==> config.mk <==
export PLATFORM = ihp-sg13g2
export DESIGN_NAME = data_mem_port_flat
export DESIGN_NICKNAME = d
export VERILOG_FILES = /design/src/rtl/data_mem_port_if.sv /design/src/rtl/data_mem_port.sv /design/src/flat_wrapper.sv
export SDC_FILE = /design/constraint.sdc
export NUM_CORES = 1
export LEC_CHECK = 0
export BUFFER_PORTS_ARGS = -buffer_cell sg13g2_buf_2
export CORE_AREA = 20 20 151 122
export DETAILED_ROUTE_END_ITERATION = 16
export DIE_AREA = 0 0 171 142
export MAX_ROUTING_LAYER = Metal4
export PLACE_DENSITY = 0.75
export SYNTH_ARGS = -nofsm -noshare
export SYNTH_HDL_FRONTEND = slang
export SYNTH_SLANG_ARGS = --single-unit
==> constraint.sdc <==
create_clock -name clock -period 2.4 [get_ports clock]
set_clock_uncertainty 0.15 [all_clocks]
set_input_delay 0.24 -clock clock [delete_from_list [all_inputs] [get_ports clock]]
set_output_delay 0.24 -clock clock [all_outputs]
set_load 0.005 [all_outputs]
==> src/rtl/data_mem_port_if.sv <==
// CPU-side request/response channel and RAM port A signals for data_mem_port.
// The master side is the CPU memory stage together with the RAM, which returns mem_q.
interface data_mem_port_if #(
   parameter int ADDR_W = 32
);
   logic              req_valid;
   logic              req_ready;
   logic              req_we;
   logic [1:0]        req_size;
   logic              req_signed;
   logic [ADDR_W-1:0] req_addr;
   logic [31:0]       req_wdata;

   logic              resp_valid;
   logic              resp_ready;
   logic [31:0]       resp_rdata;
   logic              resp_err;

   logic [ADDR_W-3:0] mem_address;
   logic [31:0]       mem_data;
   logic [3:0]        mem_byteena;
   logic              mem_wren;
   logic [31:0]       mem_q;

   modport master (
      output req_valid, req_we, req_size, req_signed, req_addr, req_wdata,
      output resp_ready, mem_q,
      input  req_ready, resp_valid, resp_rdata, resp_err,
      input  mem_address, mem_data, mem_byteena, mem_wren
   );

   modport slave (
      input  req_valid, req_we, req_size, req_signed, req_addr, req_wdata,
      input  resp_ready, mem_q,
      output req_ready, resp_valid, resp_rdata, resp_err,
      output mem_address, mem_data, mem_byteena, mem_wren
   );
endinterface

==> src/rtl/data_mem_port.sv <==
// Load/store adapter between the CPU memory stage and a word-addressed,
// byte-enabled RAM with a registered read address.
//
// state | meaning
// ------+-------------------------------------------
// IDLE  | no response pending
// RESP  | response pending on the resp channel
module data_mem_port #(
   parameter int ADDR_W = 32
) (
   input logic           clock,
   input logic           reset,
   data_mem_port_if.slave bus
);

   typedef enum logic {IDLE, RESP} state_t;

   state_t            state_q, state_d;
   logic [ADDR_W-3:0] held_q, held_d;
   logic              we_q, we_d;
   logic [1:0]        size_q, size_d;
   logic              signed_q, signed_d;
   logic [1:0]        lane_q, lane_d;
   logic              err_q, err_d;

   logic              req_ready;
   logic              accept;
   logic              req_err;
   logic              mem_wren;
   logic [31:0]       mem_data;
   logic [3:0]        mem_byteena;
   logic [ADDR_W-3:0] mem_address;
   logic              resp_valid;
   logic [31:0]       resp_rdata;
   logic [31:0]       q_shift;
   logic [7:0]        q_byte;
   logic [15:0]       q_half;

   // Request acceptance, alignment check and RAM port drive. mem_address falls
   // back to the held word so mem_q stays put while a response is stalled.
   always_comb begin
      req_ready   = !reset && (state_q == IDLE || bus.resp_ready);
      accept      = bus.req_valid && req_ready;
      unique case (bus.req_size)
         2'b01:   req_err = bus.req_addr[0];
         2'b10:   req_err = (bus.req_addr[1:0] != 2'b00);
         2'b11:   req_err = 1'b1;
         default: req_err = 1'b0;
      endcase
      mem_address = accept ? bus.req_addr[ADDR_W-1:2] : held_q;
      mem_wren    = accept && bus.req_we && !req_err;
      mem_data    = 32'h0;
      mem_byteena = 4'b0000;
      if (mem_wren) begin
         unique case (bus.req_size)
            2'b00: begin
               mem_data    = {4{bus.req_wdata[7:0]}};
               mem_byteena = 4'b0001 << bus.req_addr[1:0];
            end
            2'b01: begin
               mem_data    = {2{bus.req_wdata[15:0]}};
               mem_byteena = 4'b0011 << bus.req_addr[1:0];
            end
            default: begin
               mem_data    = bus.req_wdata;
               mem_byteena = 4'b1111;
            end
         endcase
      end
   end

   // Next state and capture of the request fields needed to format the response.
   always_comb begin
      state_d  = state_q;
      held_d   = held_q;
      we_d     = we_q;
      size_d   = size_q;
      signed_d = signed_q;
      lane_d   = lane_q;
      err_d    = err_q;
      unique case (state_q)
         IDLE: if (accept) state_d = RESP;
         RESP: if (!accept && bus.resp_ready) state_d = IDLE;
         default: state_d = IDLE;
      endcase
      if (accept) begin
         held_d   = bus.req_addr[ADDR_W-1:2];
         we_d     = bus.req_we;
         size_d   = bus.req_size;
         signed_d = bus.req_signed;
         lane_d   = bus.req_addr[1:0];
         err_d    = req_err;
      end
   end

   // State and captured request fields.
   always_ff @(posedge clock or posedge reset) begin
      if (reset) begin
         state_q  <= IDLE;
         held_q   <= '0;
         we_q     <= 1'b0;
         size_q   <= 2'b00;
         signed_q <= 1'b0;
         lane_q   <= 2'b00;
         err_q    <= 1'b0;
      end else begin
         state_q  <= state_d;
         held_q   <= held_d;
         we_q     <= we_d;
         size_q   <= size_d;
         signed_q <= signed_d;
         lane_q   <= lane_d;
         err_q    <= err_d;
      end
   end

   // Load formatting: pick the lane from mem_q and extend. Stores and errors read as zero.
   always_comb begin
      resp_valid = (state_q == RESP);
      q_shift    = bus.mem_q >> {lane_q, 3'b000};
      q_byte     = q_shift[7:0];
      q_half     = lane_q[1] ? bus.mem_q[31:16] : bus.mem_q[15:0];
      resp_rdata = 32'h0;
      if (resp_valid && !we_q && !err_q) begin
         unique case (size_q)
            2'b00:   resp_rdata = {{24{signed_q & q_byte[7]}}, q_byte};
            2'b01:   resp_rdata = {{16{signed_q & q_half[15]}}, q_half};
            2'b10:   resp_rdata = bus.mem_q;
            default: resp_rdata = 32'h0;
         endcase
      end
   end

   assign bus.req_ready   = req_ready;
   assign bus.resp_valid  = resp_valid;
   assign bus.resp_rdata  = resp_rdata;
   assign bus.resp_err    = resp_valid && err_q;
   assign bus.mem_address = mem_address;
   assign bus.mem_data    = mem_data;
   assign bus.mem_byteena = mem_byteena;
   assign bus.mem_wren    = mem_wren;

endmodule

==> src/flat_wrapper.sv <==
// flat-port wrapper written by rule: the top's interface ports become plain ports
module data_mem_port_flat 
#(
   parameter int ADDR_W = 32
)
  (clock, reset, bus_req_valid, bus_req_we, bus_req_size, bus_req_signed, bus_req_addr, bus_req_wdata, bus_resp_ready, bus_mem_q, bus_req_ready, bus_resp_valid, bus_resp_rdata, bus_resp_err, bus_mem_address, bus_mem_data, bus_mem_byteena, bus_mem_wren);
  data_mem_port_if #(.ADDR_W(ADDR_W)) bus_i ();
  input logic clock;
  input logic reset;
  input wire logic [$bits(bus_i.req_valid)-1:0] bus_req_valid;
  input wire logic [$bits(bus_i.req_we)-1:0] bus_req_we;
  input wire logic [$bits(bus_i.req_size)-1:0] bus_req_size;
  input wire logic [$bits(bus_i.req_signed)-1:0] bus_req_signed;
  input wire logic [$bits(bus_i.req_addr)-1:0] bus_req_addr;
  input wire logic [$bits(bus_i.req_wdata)-1:0] bus_req_wdata;
  input wire logic [$bits(bus_i.resp_ready)-1:0] bus_resp_ready;
  input wire logic [$bits(bus_i.mem_q)-1:0] bus_mem_q;
  output wire logic [$bits(bus_i.req_ready)-1:0] bus_req_ready;
  output wire logic [$bits(bus_i.resp_valid)-1:0] bus_resp_valid;
  output wire logic [$bits(bus_i.resp_rdata)-1:0] bus_resp_rdata;
  output wire logic [$bits(bus_i.resp_err)-1:0] bus_resp_err;
  output wire logic [$bits(bus_i.mem_address)-1:0] bus_mem_address;
  output wire logic [$bits(bus_i.mem_data)-1:0] bus_mem_data;
  output wire logic [$bits(bus_i.mem_byteena)-1:0] bus_mem_byteena;
  output wire logic [$bits(bus_i.mem_wren)-1:0] bus_mem_wren;
  assign bus_i.req_valid = bus_req_valid;
  assign bus_i.req_we = bus_req_we;
  assign bus_i.req_size = bus_req_size;
  assign bus_i.req_signed = bus_req_signed;
  assign bus_i.req_addr = bus_req_addr;
  assign bus_i.req_wdata = bus_req_wdata;
  assign bus_i.resp_ready = bus_resp_ready;
  assign bus_i.mem_q = bus_mem_q;
  assign bus_req_ready = bus_i.req_ready;
  assign bus_resp_valid = bus_i.resp_valid;
  assign bus_resp_rdata = bus_i.resp_rdata;
  assign bus_resp_err = bus_i.resp_err;
  assign bus_mem_address = bus_i.mem_address;
  assign bus_mem_data = bus_i.mem_data;
  assign bus_mem_byteena = bus_i.mem_byteena;
  assign bus_mem_wren = bus_i.mem_wren;
  data_mem_port #(.ADDR_W(ADDR_W)) u_core (.clock(clock), .reset(reset), .bus(bus_i));
endmodule
==> key figures, run 1 <==
Power
  – Comb pwr share: between 20% and 30%
  – Switch share: 22.9%
  – Switching Power: 412 µW
  – Peak VDD IR: 2.27 mV
  – Power Density: roughly 260 nW/µm²
  – Design internal power: 1.39 mW
  – Seq pwr share: 56.4%
  – Clock network power share: between 15 and 20%
  – P_leak: 411 nW
  – Total Power: between 1.5 and 2 mW

Drt
  – Pre-antenna DRT Iters: 4
  – Post-DR wirelength/cell: 29.2 µm
  – Iteration-0 DRC count of the detailed router: 154
  – DR DRC count: 0
  – DRT Wirelength: 15.9 mm
  – Via count: 2,975
  – Via/cell ratio: 5.46
  – Antenna-violating nets left: 0

Logic synthesis
  – Syn Nets: 423
  – Ys flop type: dfrbpq_1
  – Syn_area_per_cell: roughly 16 µm²
  – Register area share after synthesis: 36.7%
  – Distinct cell type count after synthesis: 29
  – Mapped Area: 5070 µm²
  – Syn. warnings: 1
  – #FFs+latches synth: 38
  – Synthesized netlist cell count: 319

CTS
  – Clk buf depth: 2
  – Htree depth: 3
  – # hold bufs at CTS: 0
  – CTS sink cnt: 38
  – CTS Buf Count: 9
  – Number of setup buffers added after CTS: 0
  – Worst-path clk slew: roughly 0.04 ns
  – Root buf cell: buf_4
  – # resized after CTS: 0
  – Worst skew pair latency: 0.21 ns
  – CTS tree: done

Place
  – Post-DP HPWL: ~14 mm
  – Place WS: 0.598 ns
  – Number of buffers added on ports: 205
  – Dpl cells: between 500 and 600
  – Placed Area: between 6000 and 7000 µm²
  – Placer Congestion: 0.747

Hold path
  – Hold crit path type: input port to flop

Worst setup path
  – Critical path peak fanout: 8
  – Critical Path Start Type: flop
  – CP required: 2.01 ns
  – Critical path type: flop to output port
  – Critical path capture point type: output port
  – Worst path arrival time: approximately 1.5 ns

STA
  – Final setup viols: 0
  – Max Freq: about 530 MHz
  – Final worst setup slack: 0.504 ns
  – Crit share post-route: 79.0%
  – Max-fanout violation count: 0
  – Worst-case hold slack: 0.0666 ns
  – RSZ-0062 raised after global routing: no
  – Final Hold Viols: 0
  – Tightest Pin Transition: 0.376 ns
  – Final setup TNS: 0 ns
  – Max-slew violations: 0
  – Tmin final: 1.90 ns
  – Slew HR: 85.0%

Floorplan
  – Starting Density: 39.5%
  – Tap cells: 0
  – Cell Rows: 26
  – Die W: approximately 170 µm
  – Core area: 12,800 µm²
  – Die H: 142 µm
  – Die area: 24,300 µm²
  – I/O pin count: 206

Global routing
  – Largest net degree at the start of global routing: 9
  – Vias in the first global route: 3,104
  – First-pass GRT wire length: 22.6 mm
  – Initial antenna violation count: 0
  – GRT overflow: 0
  – Tot GR Track Use: 11.7%

Status
  – Status: finished, final reports clean

Cells and area
  – Design Area, Final: 6970 µm²
  – Final Util: 54.3%
  – Commonest non-fill, non-tap cell in the layout: buf_2
  – Commonest cells after routing, fill and taps aside: 205 x buf_2, 54 x mux2_1, 47 x a21oi_1
  – Fin nets: about 650
  – Synthesis-to-layout area growth: 37.4%
  – Layout cell share with drive strength beyond 1: 44.8%
  – Non-Filler Instances: around 550
  – Inserted Diodes: 0

Job
  – Max-Cap Viols: 0
## power by group through the flow
stage / Combinational (mW) / Clock [mW] / Sequential (mW)
after floorplan: 0.303 / 0 / 1.01
after global placement: 0.498 / 0 / 1.02
after detailed placement: 0.512 / 0 / 1.02
after CTS: 0.514 / 0.283 / 1.02
after global routing: 0.556 / 0.302 / 1.02
final: 0.510 / 0.275 / 1.02
## final cells by class
type,instances,area (µm²)
fill,738,5870
multi-input combinational,253,2820
timing repair buffer,238,2110
sequential,38,1860
clock buffer,9,131
inverter,5,39.9
clock inverter,2,10.9
## kinds of logic after synthesis
group / count (synthesis) / share of synthesized area, %
AND/OR/NAND/NOR: 118 / 20.7
multiplexers: 54 / 19.3
flip-flops: 38 / 36.7
buffers and inverters: 28 / 7.73
AO/OA/AOI/OAI: 80 / 15.3
XOR/XNOR: 1 / 0.286
## worst max-delay path: stages (launching register included)
cell,delay [ns]
dfrbpq_1,0.20
nor2b_2,0.11
nand3b_1,0.20
or2_1,0.25
buf_4,0.16
buf_1,0.19
a21oi_2,0.09
buf_2,0.09
## metal layers
metal | track usage, % | wire, µm | up-vias
Metal5 | - | 0 | -
Metal4 | 0 | 160 | 0
Metal3 | 12.8 | 6730 | 38
Metal2 | 22.1 | 9040 | 1356
Metal1 | - | - | 1581
## sequential cells by signal, indices dropped and copies added (netlist names)
signal                 count
u_core.lane_q              2
u_core.size_q              2
u_core.err_q               1
u_core.signed_q            1
u_core.bus.resp_valid      1
u_core.held_q             30
u_core.we_q                1
## cell usage after synthesis, types with 2 or more instances
cell / n / area share, %
nand2_1: 41 / 5.9
or2_1: 4 / 0.72
nor2b_1: 15 / 2.7
buf_16: 2 / 1.8
buf_4: 3 / 0.86
mux2_1: 54 / 19
a21oi_1: 47 / 8.4
and2_1: 9 / 1.6
a21oi_2: 3 / 0.86
buf_2: 3 / 0.54
nor2_1: 11 / 1.6
nor2_2: 17 / 3.7
inv_1: 4 / 0.43
o21ai_1: 12 / 2.1
a22oi_1: 18 / 3.9
dfrbpq_1: 38 / 37
buf_1: 10 / 1.4
buf_8: 5 / 2.3
nand3b_1: 2 / 0.50
nand2b_1: 9 / 1.6
nor2b_2: 4 / 1.0
## final timing paths
check | startpoint | to | slack (ns) | cells after the start
worst max register to register | u_core.bus.resp_valid | u_core.held_q[12] | 0.93 | 5
worst min register to register | u_core.we_q | u_core.we_q | 0.16 | 2
worst min-delay path | bus_req_signed | u_core.signed_q | 0.07 | 2
max in group asynchronous | reset | u_core.held_q[16] | 1.33 | 4
min in group asynchronous | reset | u_core.held_q[26] | 0.25 | 2
worst max-delay path | u_core.bus.resp_valid | bus_mem_data[14] | 0.50 | 7
Power figures use the tool's default switching activity.
==> run 2, diff against run 1 <==
- ABC_AREA: unset -> 1
- PLACE_DENSITY: 0.75 -> 0.78
- clock period: 2.4 -> 1.66 ns (I/O delays scaled with it)
==> key figures, run 2 <==
Status
  – Status: finished, final reports clean

Logic synthesis
  – Ys flop type: dfrbpq_1
  – Post-synthesis simple-gate area fraction: 22.5% (+1.8 points)
  – Syn. warnings: 1 (unchanged)
  – #FFs+latches synth: 38 (unchanged)
  – Synthesized netlist cell count: 363 (+14%)
  – Commonest cells post-synth: 60 x a21oi_1, 55 x nand2_1, 40 x inv_1
  – Leading area contributor after synthesis: dfrbpq_1
  – Xor/xnor share of the synthesized area: 0% (-0.29 points)
  – Syn_area_per_cell: 13.9 µm² (-12%)
  – Register area share after synthesis: 36.9% (+0.13 points)
  – Syn Nets: 467 (+10%)
  – Synth top area cells: dfrbpq_1 37%, mux2_1 11%, a21oi_1 11%
  – Top-count cell post-synth: a21oi_1
  – Top cell type's share of synthesized area: 36.9% (+0.13 points)
  – Post-synthesis compound-gate area fraction: 18.1% (+2.8 points)
  – Distinct cell type count after synthesis: 24 (-17%)
  – Mux share of post-synthesis cell area: 11.1% (-8.2 points)
  – Mapped Area: 5050 µm² (-0.36%)
  – Largest family of logic cells by synthesized area: simple AND/OR/NAND/NOR gates

CTS
  – CTS Buf Count: 9 (unchanged)
  – CTS sink cnt: 38 (unchanged)
  – CTS tree: done
  – Worst-path clk slew: 0.04 ns (about the same)
  – Worst skew pair latency: 0.21 ns (about the same)
  – Root buf cell: buf_4
  – Htree depth: 3 (unchanged)
  – Clk buf depth: 2 (unchanged)

Place
  – Placed Area: 6910 µm² (+1.2%)
  – Post-DP HPWL: 13.7 mm (-0.65%)
  – Number of buffers added on ports: 205 (unchanged)
  – Placer Congestion: 0.809 (+8.3%)

Hold path
  – Hold crit path type: input port to flop
  – Hold path startpoint: bus_req_size[1]
  – Hold EP: u_core.size_q[1]
  – Hold Path Stages: 3 (+1)

Drt
  – Via count: 3,250 (+9.2%)
  – Iteration-0 DRC count of the detailed router: 133 (-14%)
  – Antenna-violating nets left: 0 (unchanged)
  – DRT Wirelength: 15.9 mm (about the same)
  – DR DRC count: 0 (unchanged)
  – Post-DR wirelength/cell: 25.9 µm (-12%)
  – Via/cell ratio: 5.28 (-3.3%)
  – Pre-antenna DRT Iters: 4 (unchanged)

Power
  – Switch share: 23.9% (+0.99 points)
  – Comb pwr share: 28.6% (+0.3 points)
  – Switching Power: 625 µW (+52%)
  – Design internal power: 1.99 mW (+44%)
  – Seq pwr share: 56.0% (-0.4 points)
  – Clock network power share: 15.4% (about the same)
  – P_leak: 386 nW (-6.1%)
  – Peak VDD IR: 3.43 mV (+51%)
  – Power Density: 357 nW/µm² (+38%)

Floorplan
  – Starting Density: 39.4% (-0.14 points)
  – Die area: 24,300 µm² (unchanged)
  – Tap cells: 0 (unchanged)
  – I/O pin count: 206 (unchanged)
  – Cell Rows: 26 (unchanged)
  – Die W: 171 µm (unchanged)
  – Die H: 142 µm (unchanged)
  – Core area: 12,800 µm² (unchanged)

Global routing
  – Vias in the first global route: 3,456 (+11%)
  – Largest net degree at the start of global routing: 9 (unchanged)
  – First-pass GRT wire length: 23.0 mm (+2.1%)
  – Tot GR Track Use: 11.8% (+0.052 points)
  – GRT overflow: 0 (unchanged)
  – Initial antenna violation count: 0 (unchanged)

Cells and area
  – Fin nets: 720 (+11%)
  – Design Area, Final: 7350 µm² (+5.5%)
  – Layout cell share with drive strength beyond 1: 44.5% (-0.29 points)
  – Largest reg by FF count: u_core.held_q
  – Synthesis-to-layout area growth: 45.4%
  – Inserted Diodes: 0 (unchanged)
  – Commonest cells after routing, fill and taps aside: 212 x buf_2, 60 x a21oi_1, 55 x nand2_1
  – Final Util: 57.3% (+3.0 points)
  – Largest register FFs: 30 (unchanged)
  – Largest regs: u_core.held_q (30), u_core.lane_q (2), u_core.size_q (2)
  – Commonest non-fill, non-tap cell in the layout: buf_2

Worst setup path
  – Worst path arrival time: 1.25 ns (-0.26 ns)
  – Worst R2R Start: u_core.bus.resp_valid
  – Critical path type: flop to output port
  – Setup slack, reg-to-reg: 0.37 ns (-0.56 ns)
  – FF-to-FF path depth: 7 (+2)
  – Critical Path Start Type: flop
  – Critical path peak fanout: 8 (unchanged)
  – Worst r2r dst: u_core.size_q[1]
  – CP required: 1.34 ns (-0.67 ns)
  – Critical path capture point type: output port

STA
  – Final setup TNS: 0 ns (unchanged)
  – Crit share post-route: 94.1%
  – Max-slew violations: 0 (unchanged)
  – Final Hold Viols: 0 (unchanged)
  – RSZ-0062 raised after global routing: yes
  – Tmin final: about 1.6 ns
  – Max-fanout violation count: 0 (unchanged)
  – Tightest Pin Transition: 0.220 ns (-0.156 ns)
  – Final setup viols: 0 (unchanged)
  – Slew HR: 91.2% (+6.2 points)
  – Max Freq: roughly 640 MHz

Job
  – Max-Cap Viols: 0 (unchanged)
==> run 2: cell count changes after synthesis, sizes merged, moves of 5 or more <==
cell / previous run / this run
nand2: 42 / 59
nor2: 28 / 56
a22oi: 18 / 9
inv: 5 / 43
nand2b: 10 / 0
a21oi: 50 / 63
and2: 9 / 4
o21ai: 12 / 25
mux2: 54 / 31
nor2b: 19 / 5
==> run 2: worst max path at each step <==
| stage | startpoint | end | slack [ns] | depth (start not counted) |
|---|---|---|---|---|
| after floorplan | reset | u_core.bus.resp_valid | 0.48 | 1 |
| after global placement | u_core.bus.resp_valid | bus_mem_address[11] | 0.24 | 6 |
| after detailed placement | u_core.bus.resp_valid | bus_mem_address[14] | 0.15 | 6 |
| after CTS | u_core.bus.resp_valid | bus_mem_data[19] | 0.006 | 8 |
| after global routing | u_core.bus.resp_valid | bus_mem_data[0] | -0.00003 | 7 |
| final | u_core.bus.resp_valid | bus_mem_data[26] | 0.1 | 8 |
==> run 2: cell type report <==
type / count / area (µm²)
fill: 774 / 5480
multi-input combinational: 260 / 2610
timing repair buffer: 264 / 2490
sequential: 38 / 1870
inverter: 43 / 240
clock buffer: 9 / 131
clock inverter: 2 / 10.9
==> run 2: layer usage <==
layer	GRT usage [%]	routed length, µm	share of wire [%]
Metal2	19.8	8040	51
Metal3	14.6	7450	47
Metal4	0	438	2.7
Metal5	-	0	0
==> run 2: critical path, stage by stage (launching register included) <==
cell	delay (ns)
dfrbpq_2	0.20
nor2b_2	0.10
nor3_2	0.14
nand2_2	0.09
or2_2	0.18
buf_8	0.11
buf_8	0.09
nor2_2	0.05
buf_2	0.09
==> run 2: repair_timing <==
item                                    4_1_cts  5_1_grt
pin swaps                                     0        4
endpoints found under the hold margin        10        3
setup buffers                                 0        4
endpoints found under the setup margin       12       61
gates resized for setup                       2       16
hold buffers                                 10        3
==> run 2: cells by family (layout without fill, tap and decap cells) <==
logic type,after synthesis,after routing
AO/OA/AOI/OAI,97,97
multiplexers,31,31
buffers and inverters,65,318
flip-flops,38,38
AND/OR/NAND/NOR,132,132
==> run 2: power groups by stage <==
stage / clock network, mW / logic [mW] / registers [mW]
after detailed placement: 0 / 0.722 / 1.48
after floorplan: 0 / 0.402 / 1.46
final: 0.404 / 0.748 / 1.47
after global placement: 0 / 0.701 / 1.48
after CTS: 0.416 / 0.740 / 1.47
after global routing: 0.445 / 0.828 / 1.48
==> run 2: stage by stage <==
step	std cells	setup slack (ns)	power, mW	hold slack, ns
2_1_floorplan	363	0.475	1.87	0.114
3_3_place_gp	589	0.235	2.18	0.148
3_5_place_dp	589	0.148	2.20	0.143
4_1_cts	610	0.00552	2.62	0.00138
5_1_grt	616	-0.0000273	2.75	0.000618
6_report	616	0.0974	2.62	0.00872
==> run 3, diff against run 2 <==
- CELL_PAD_IN_SITES_DETAIL_PLACEMENT: unset -> 1
- CELL_PAD_IN_SITES_GLOBAL_PLACEMENT: unset -> 1
- CORE_AREA: 20 20 151 122 -> 20 20 174 139
- DIE_AREA: 0 0 171 142 -> 0 0 194 159
- PLACE_DENSITY: 0.78 -> 0.8
==> key figures, run 3 (synthesis gave the netlist of run 2 again) <==
Floorplan
  – Cell Rows: 30 (+15%)
  – Die area: 30,800 µm² (+27%)
  – I/O pin count: 206 (unchanged)
  – Die W: 194 µm (+13%)
  – Starting Density: 29.0% (-10 points)
  – Tap cells: 0 (unchanged)
  – Die H: 159 µm (+12%)
  – Core area: 17,400 µm² (+36%)

Cells and area
  – Largest reg by FF count: u_core.held_q
  – Commonest non-fill, non-tap cell in the layout: buf_2
  – Synthesis-to-layout area growth: 43.1%
  – Fin nets: 712 (-1.1%)
  – Final Util: 41.5% (-16 points)
  – Fill cell count: 1,336 (+73%)
  – Commonest cells after routing, fill and taps aside: 212 x buf_2, 60 x a21oi_1, 55 x nand2_1
  – Layout cell share with drive strength beyond 1: 44.7% (+0.26 points)
  – Largest regs: u_core.held_q (30), u_core.lane_q (2), u_core.size_q (2)
  – Inserted Diodes: 0 (unchanged)
  – Largest register FFs: 30 (unchanged)

CTS
  – CTS tree: done
  – Worst skew pair latency: 0.17 ns (-0.04 ns)
  – CTS Buf Count: 9 (unchanged)
  – CTS sink cnt: 38 (unchanged)
  – Htree depth: 3 (unchanged)
  – Worst-path clk slew: 0.03 ns (about the same)
  – Clk buf depth: 2 (unchanged)
  – Root buf cell: buf_8

Place
  – Number of buffers added on ports: 205 (unchanged)
  – Placer Congestion: 0.794 (-1.8%)
  – Post-DP HPWL: 15.9 mm (+16%)

Global routing
  – First-pass GRT wire length: 26.4 mm (+14%)
  – Largest net degree at the start of global routing: 9 (unchanged)
  – Tot GR Track Use: 10.4% (-1.3 points)
  – Initial antenna violation count: 0 (unchanged)
  – GRT overflow: 0 (unchanged)
  – Vias in the first global route: 3,635 (+5.2%)

Job
  – Max-Cap Viols: 0 (unchanged)

STA
  – Max Freq: 636 MHz (-0.59%)
  – Final setup viols: 0 (unchanged)
  – Final Hold Viols: 0 (unchanged)
  – Max-fanout violation count: 0 (unchanged)
  – Max-slew violations: 0 (unchanged)
  – Slew HR: 91.1% (-0.13 points)
  – Tightest Pin Transition: 0.223 ns (+0.00316 ns)
  – Crit share post-route: 94.7% (+0.55 points)
  – Tmin final: 1.57 ns (+0.00921 ns)
  – Final setup TNS: 0 ns (unchanged)

Power
  – Clock network power share: 22.3% (+6.9 points)
  – P_leak: 620 nW (+60%)
  – Switching Power: 677 µW (+8.3%)
  – Peak VDD IR: 8.43 mV (+150%)
  – Seq pwr share: 51.5% (-4.5 points)
  – Design internal power: 2.18 mW (+9.4%)
  – Power Density: 395 nW/µm² (+11%)
  – Switch share: 23.7% (-0.18 points)
  – Comb pwr share: 26.2% (-2.4 points)

Worst setup path
  – Critical path type: flop to output port
  – Critical path capture point type: output port
  – CP required: 1.34 ns (about the same)
  – Critical Path Start Type: flop
  – Critical path peak fanout: 8 (unchanged)
  – Worst path arrival time: 1.26 ns (about the same)
  – Setup slack, reg-to-reg: 0.41 ns (+0.04 ns)

Drt
  – DRT Wirelength: 18.1 mm (+14%)
  – Antenna-violating nets left: 0 (unchanged)
  – Post-DR wirelength/cell: 29.8 µm (+15%)
  – Iteration-0 DRC count of the detailed router: 124 (-6.8%)
  – DR DRC count: 0 (unchanged)
  – Via/cell ratio: 5.38 (+1.9%)
  – Via count: 3,268 (+0.55%)
  – Pre-antenna DRT Iters: 4 (unchanged)

Hold path
  – Hold crit path type: input port to flop

Status
  – Status: finished, final reports clean
==> run 3: changes by cell type in the layout (fill, tap and decap cells not counted), sizes merged <==
cell	before	now
dlygate4sd3	13	0
buf	260	265
==> run 3: final cells by class <==
type	count	area, µm²	area share [%]
multi-input combinational	260	2610	36.1
timing repair buffer	256	2290	31.7
sequential	38	1870	25.8
inverter	43	240	3.31
clock buffer	9	212	2.94
clock inverter	2	10.9	0.151
==> run 3: metal layers <==
layer,wire length (µm),share of wire (%),vias up,GRT usage (%)
Metal2,9170,51,1536,17.6
Metal4,225,1.2,0,0.0988
Metal1,-,-,1702,-
Metal3,8740,48,30,13.0
Metal5,0,0,-,-
==> run 3: what timing repair did <==
action | CTS | global route
hold buffers | 0 | 0
pin swaps | 0 | 4
endpoints found under the hold margin | 0 | 0
endpoints found under the setup margin | 18 | 56
resized for setup | 4 | 10
setup buffers | 0 | 8
==> run 3: path summary, 6_finish.rpt <==
kind	startpoint	to	cells after the start
hold reg to reg	u_core.we_q	u_core.we_q	2
hold / removal	bus_req_signed	u_core.signed_q	2
setup reg to reg	u_core.bus.resp_valid	u_core.held_q[6]	5
max in group asynchronous	reset	u_core.held_q[15]	4
min in group asynchronous	reset	u_core.held_q[18]	2
setup / recovery	u_core.bus.resp_valid	bus_mem_data[14]	8
==> run 3: per-stage QoR <==
step | setup slack (ns) | cells | hold slack, ns | cell area [µm²] | power (mW)
after floorplan | 0.475 | 363 | 0.114 | 5050 | 1.87
after global placement | 0.221 | 589 | 0.141 | 6900 | 2.19
after detailed placement | 0.153 | 589 | 0.148 | 6900 | 2.22
after CTS | 0.0205 | 600 | 0.0152 | 7130 | 2.87
after global routing | -0.00132 | 608 | 0.0334 | 7230 | 3.00
final | 0.0882 | 608 | 0.0416 | 7230 | 2.86
==> run 3: worst max-delay path: stages (launching register included) <==
cell      delay [ns]
dfrbpq_2        0.19
nor2b_2         0.10
nor3_2          0.17
nand2_2         0.09
or2_2           0.19
buf_8           0.10
buf_8           0.09
nor2_2          0.06
buf_2           0.09
==> run 3: power groups by stage <==
stage	sequential [mW]	combinational, mW	clock [mW]
6_report	1.47	0.749	0.637
3_3_place_gp	1.48	0.719	0
3_5_place_dp	1.48	0.744	0
5_1_grt	1.48	0.833	0.690
4_1_cts	1.47	0.749	0.650
2_1_floorplan	1.46	0.402	0
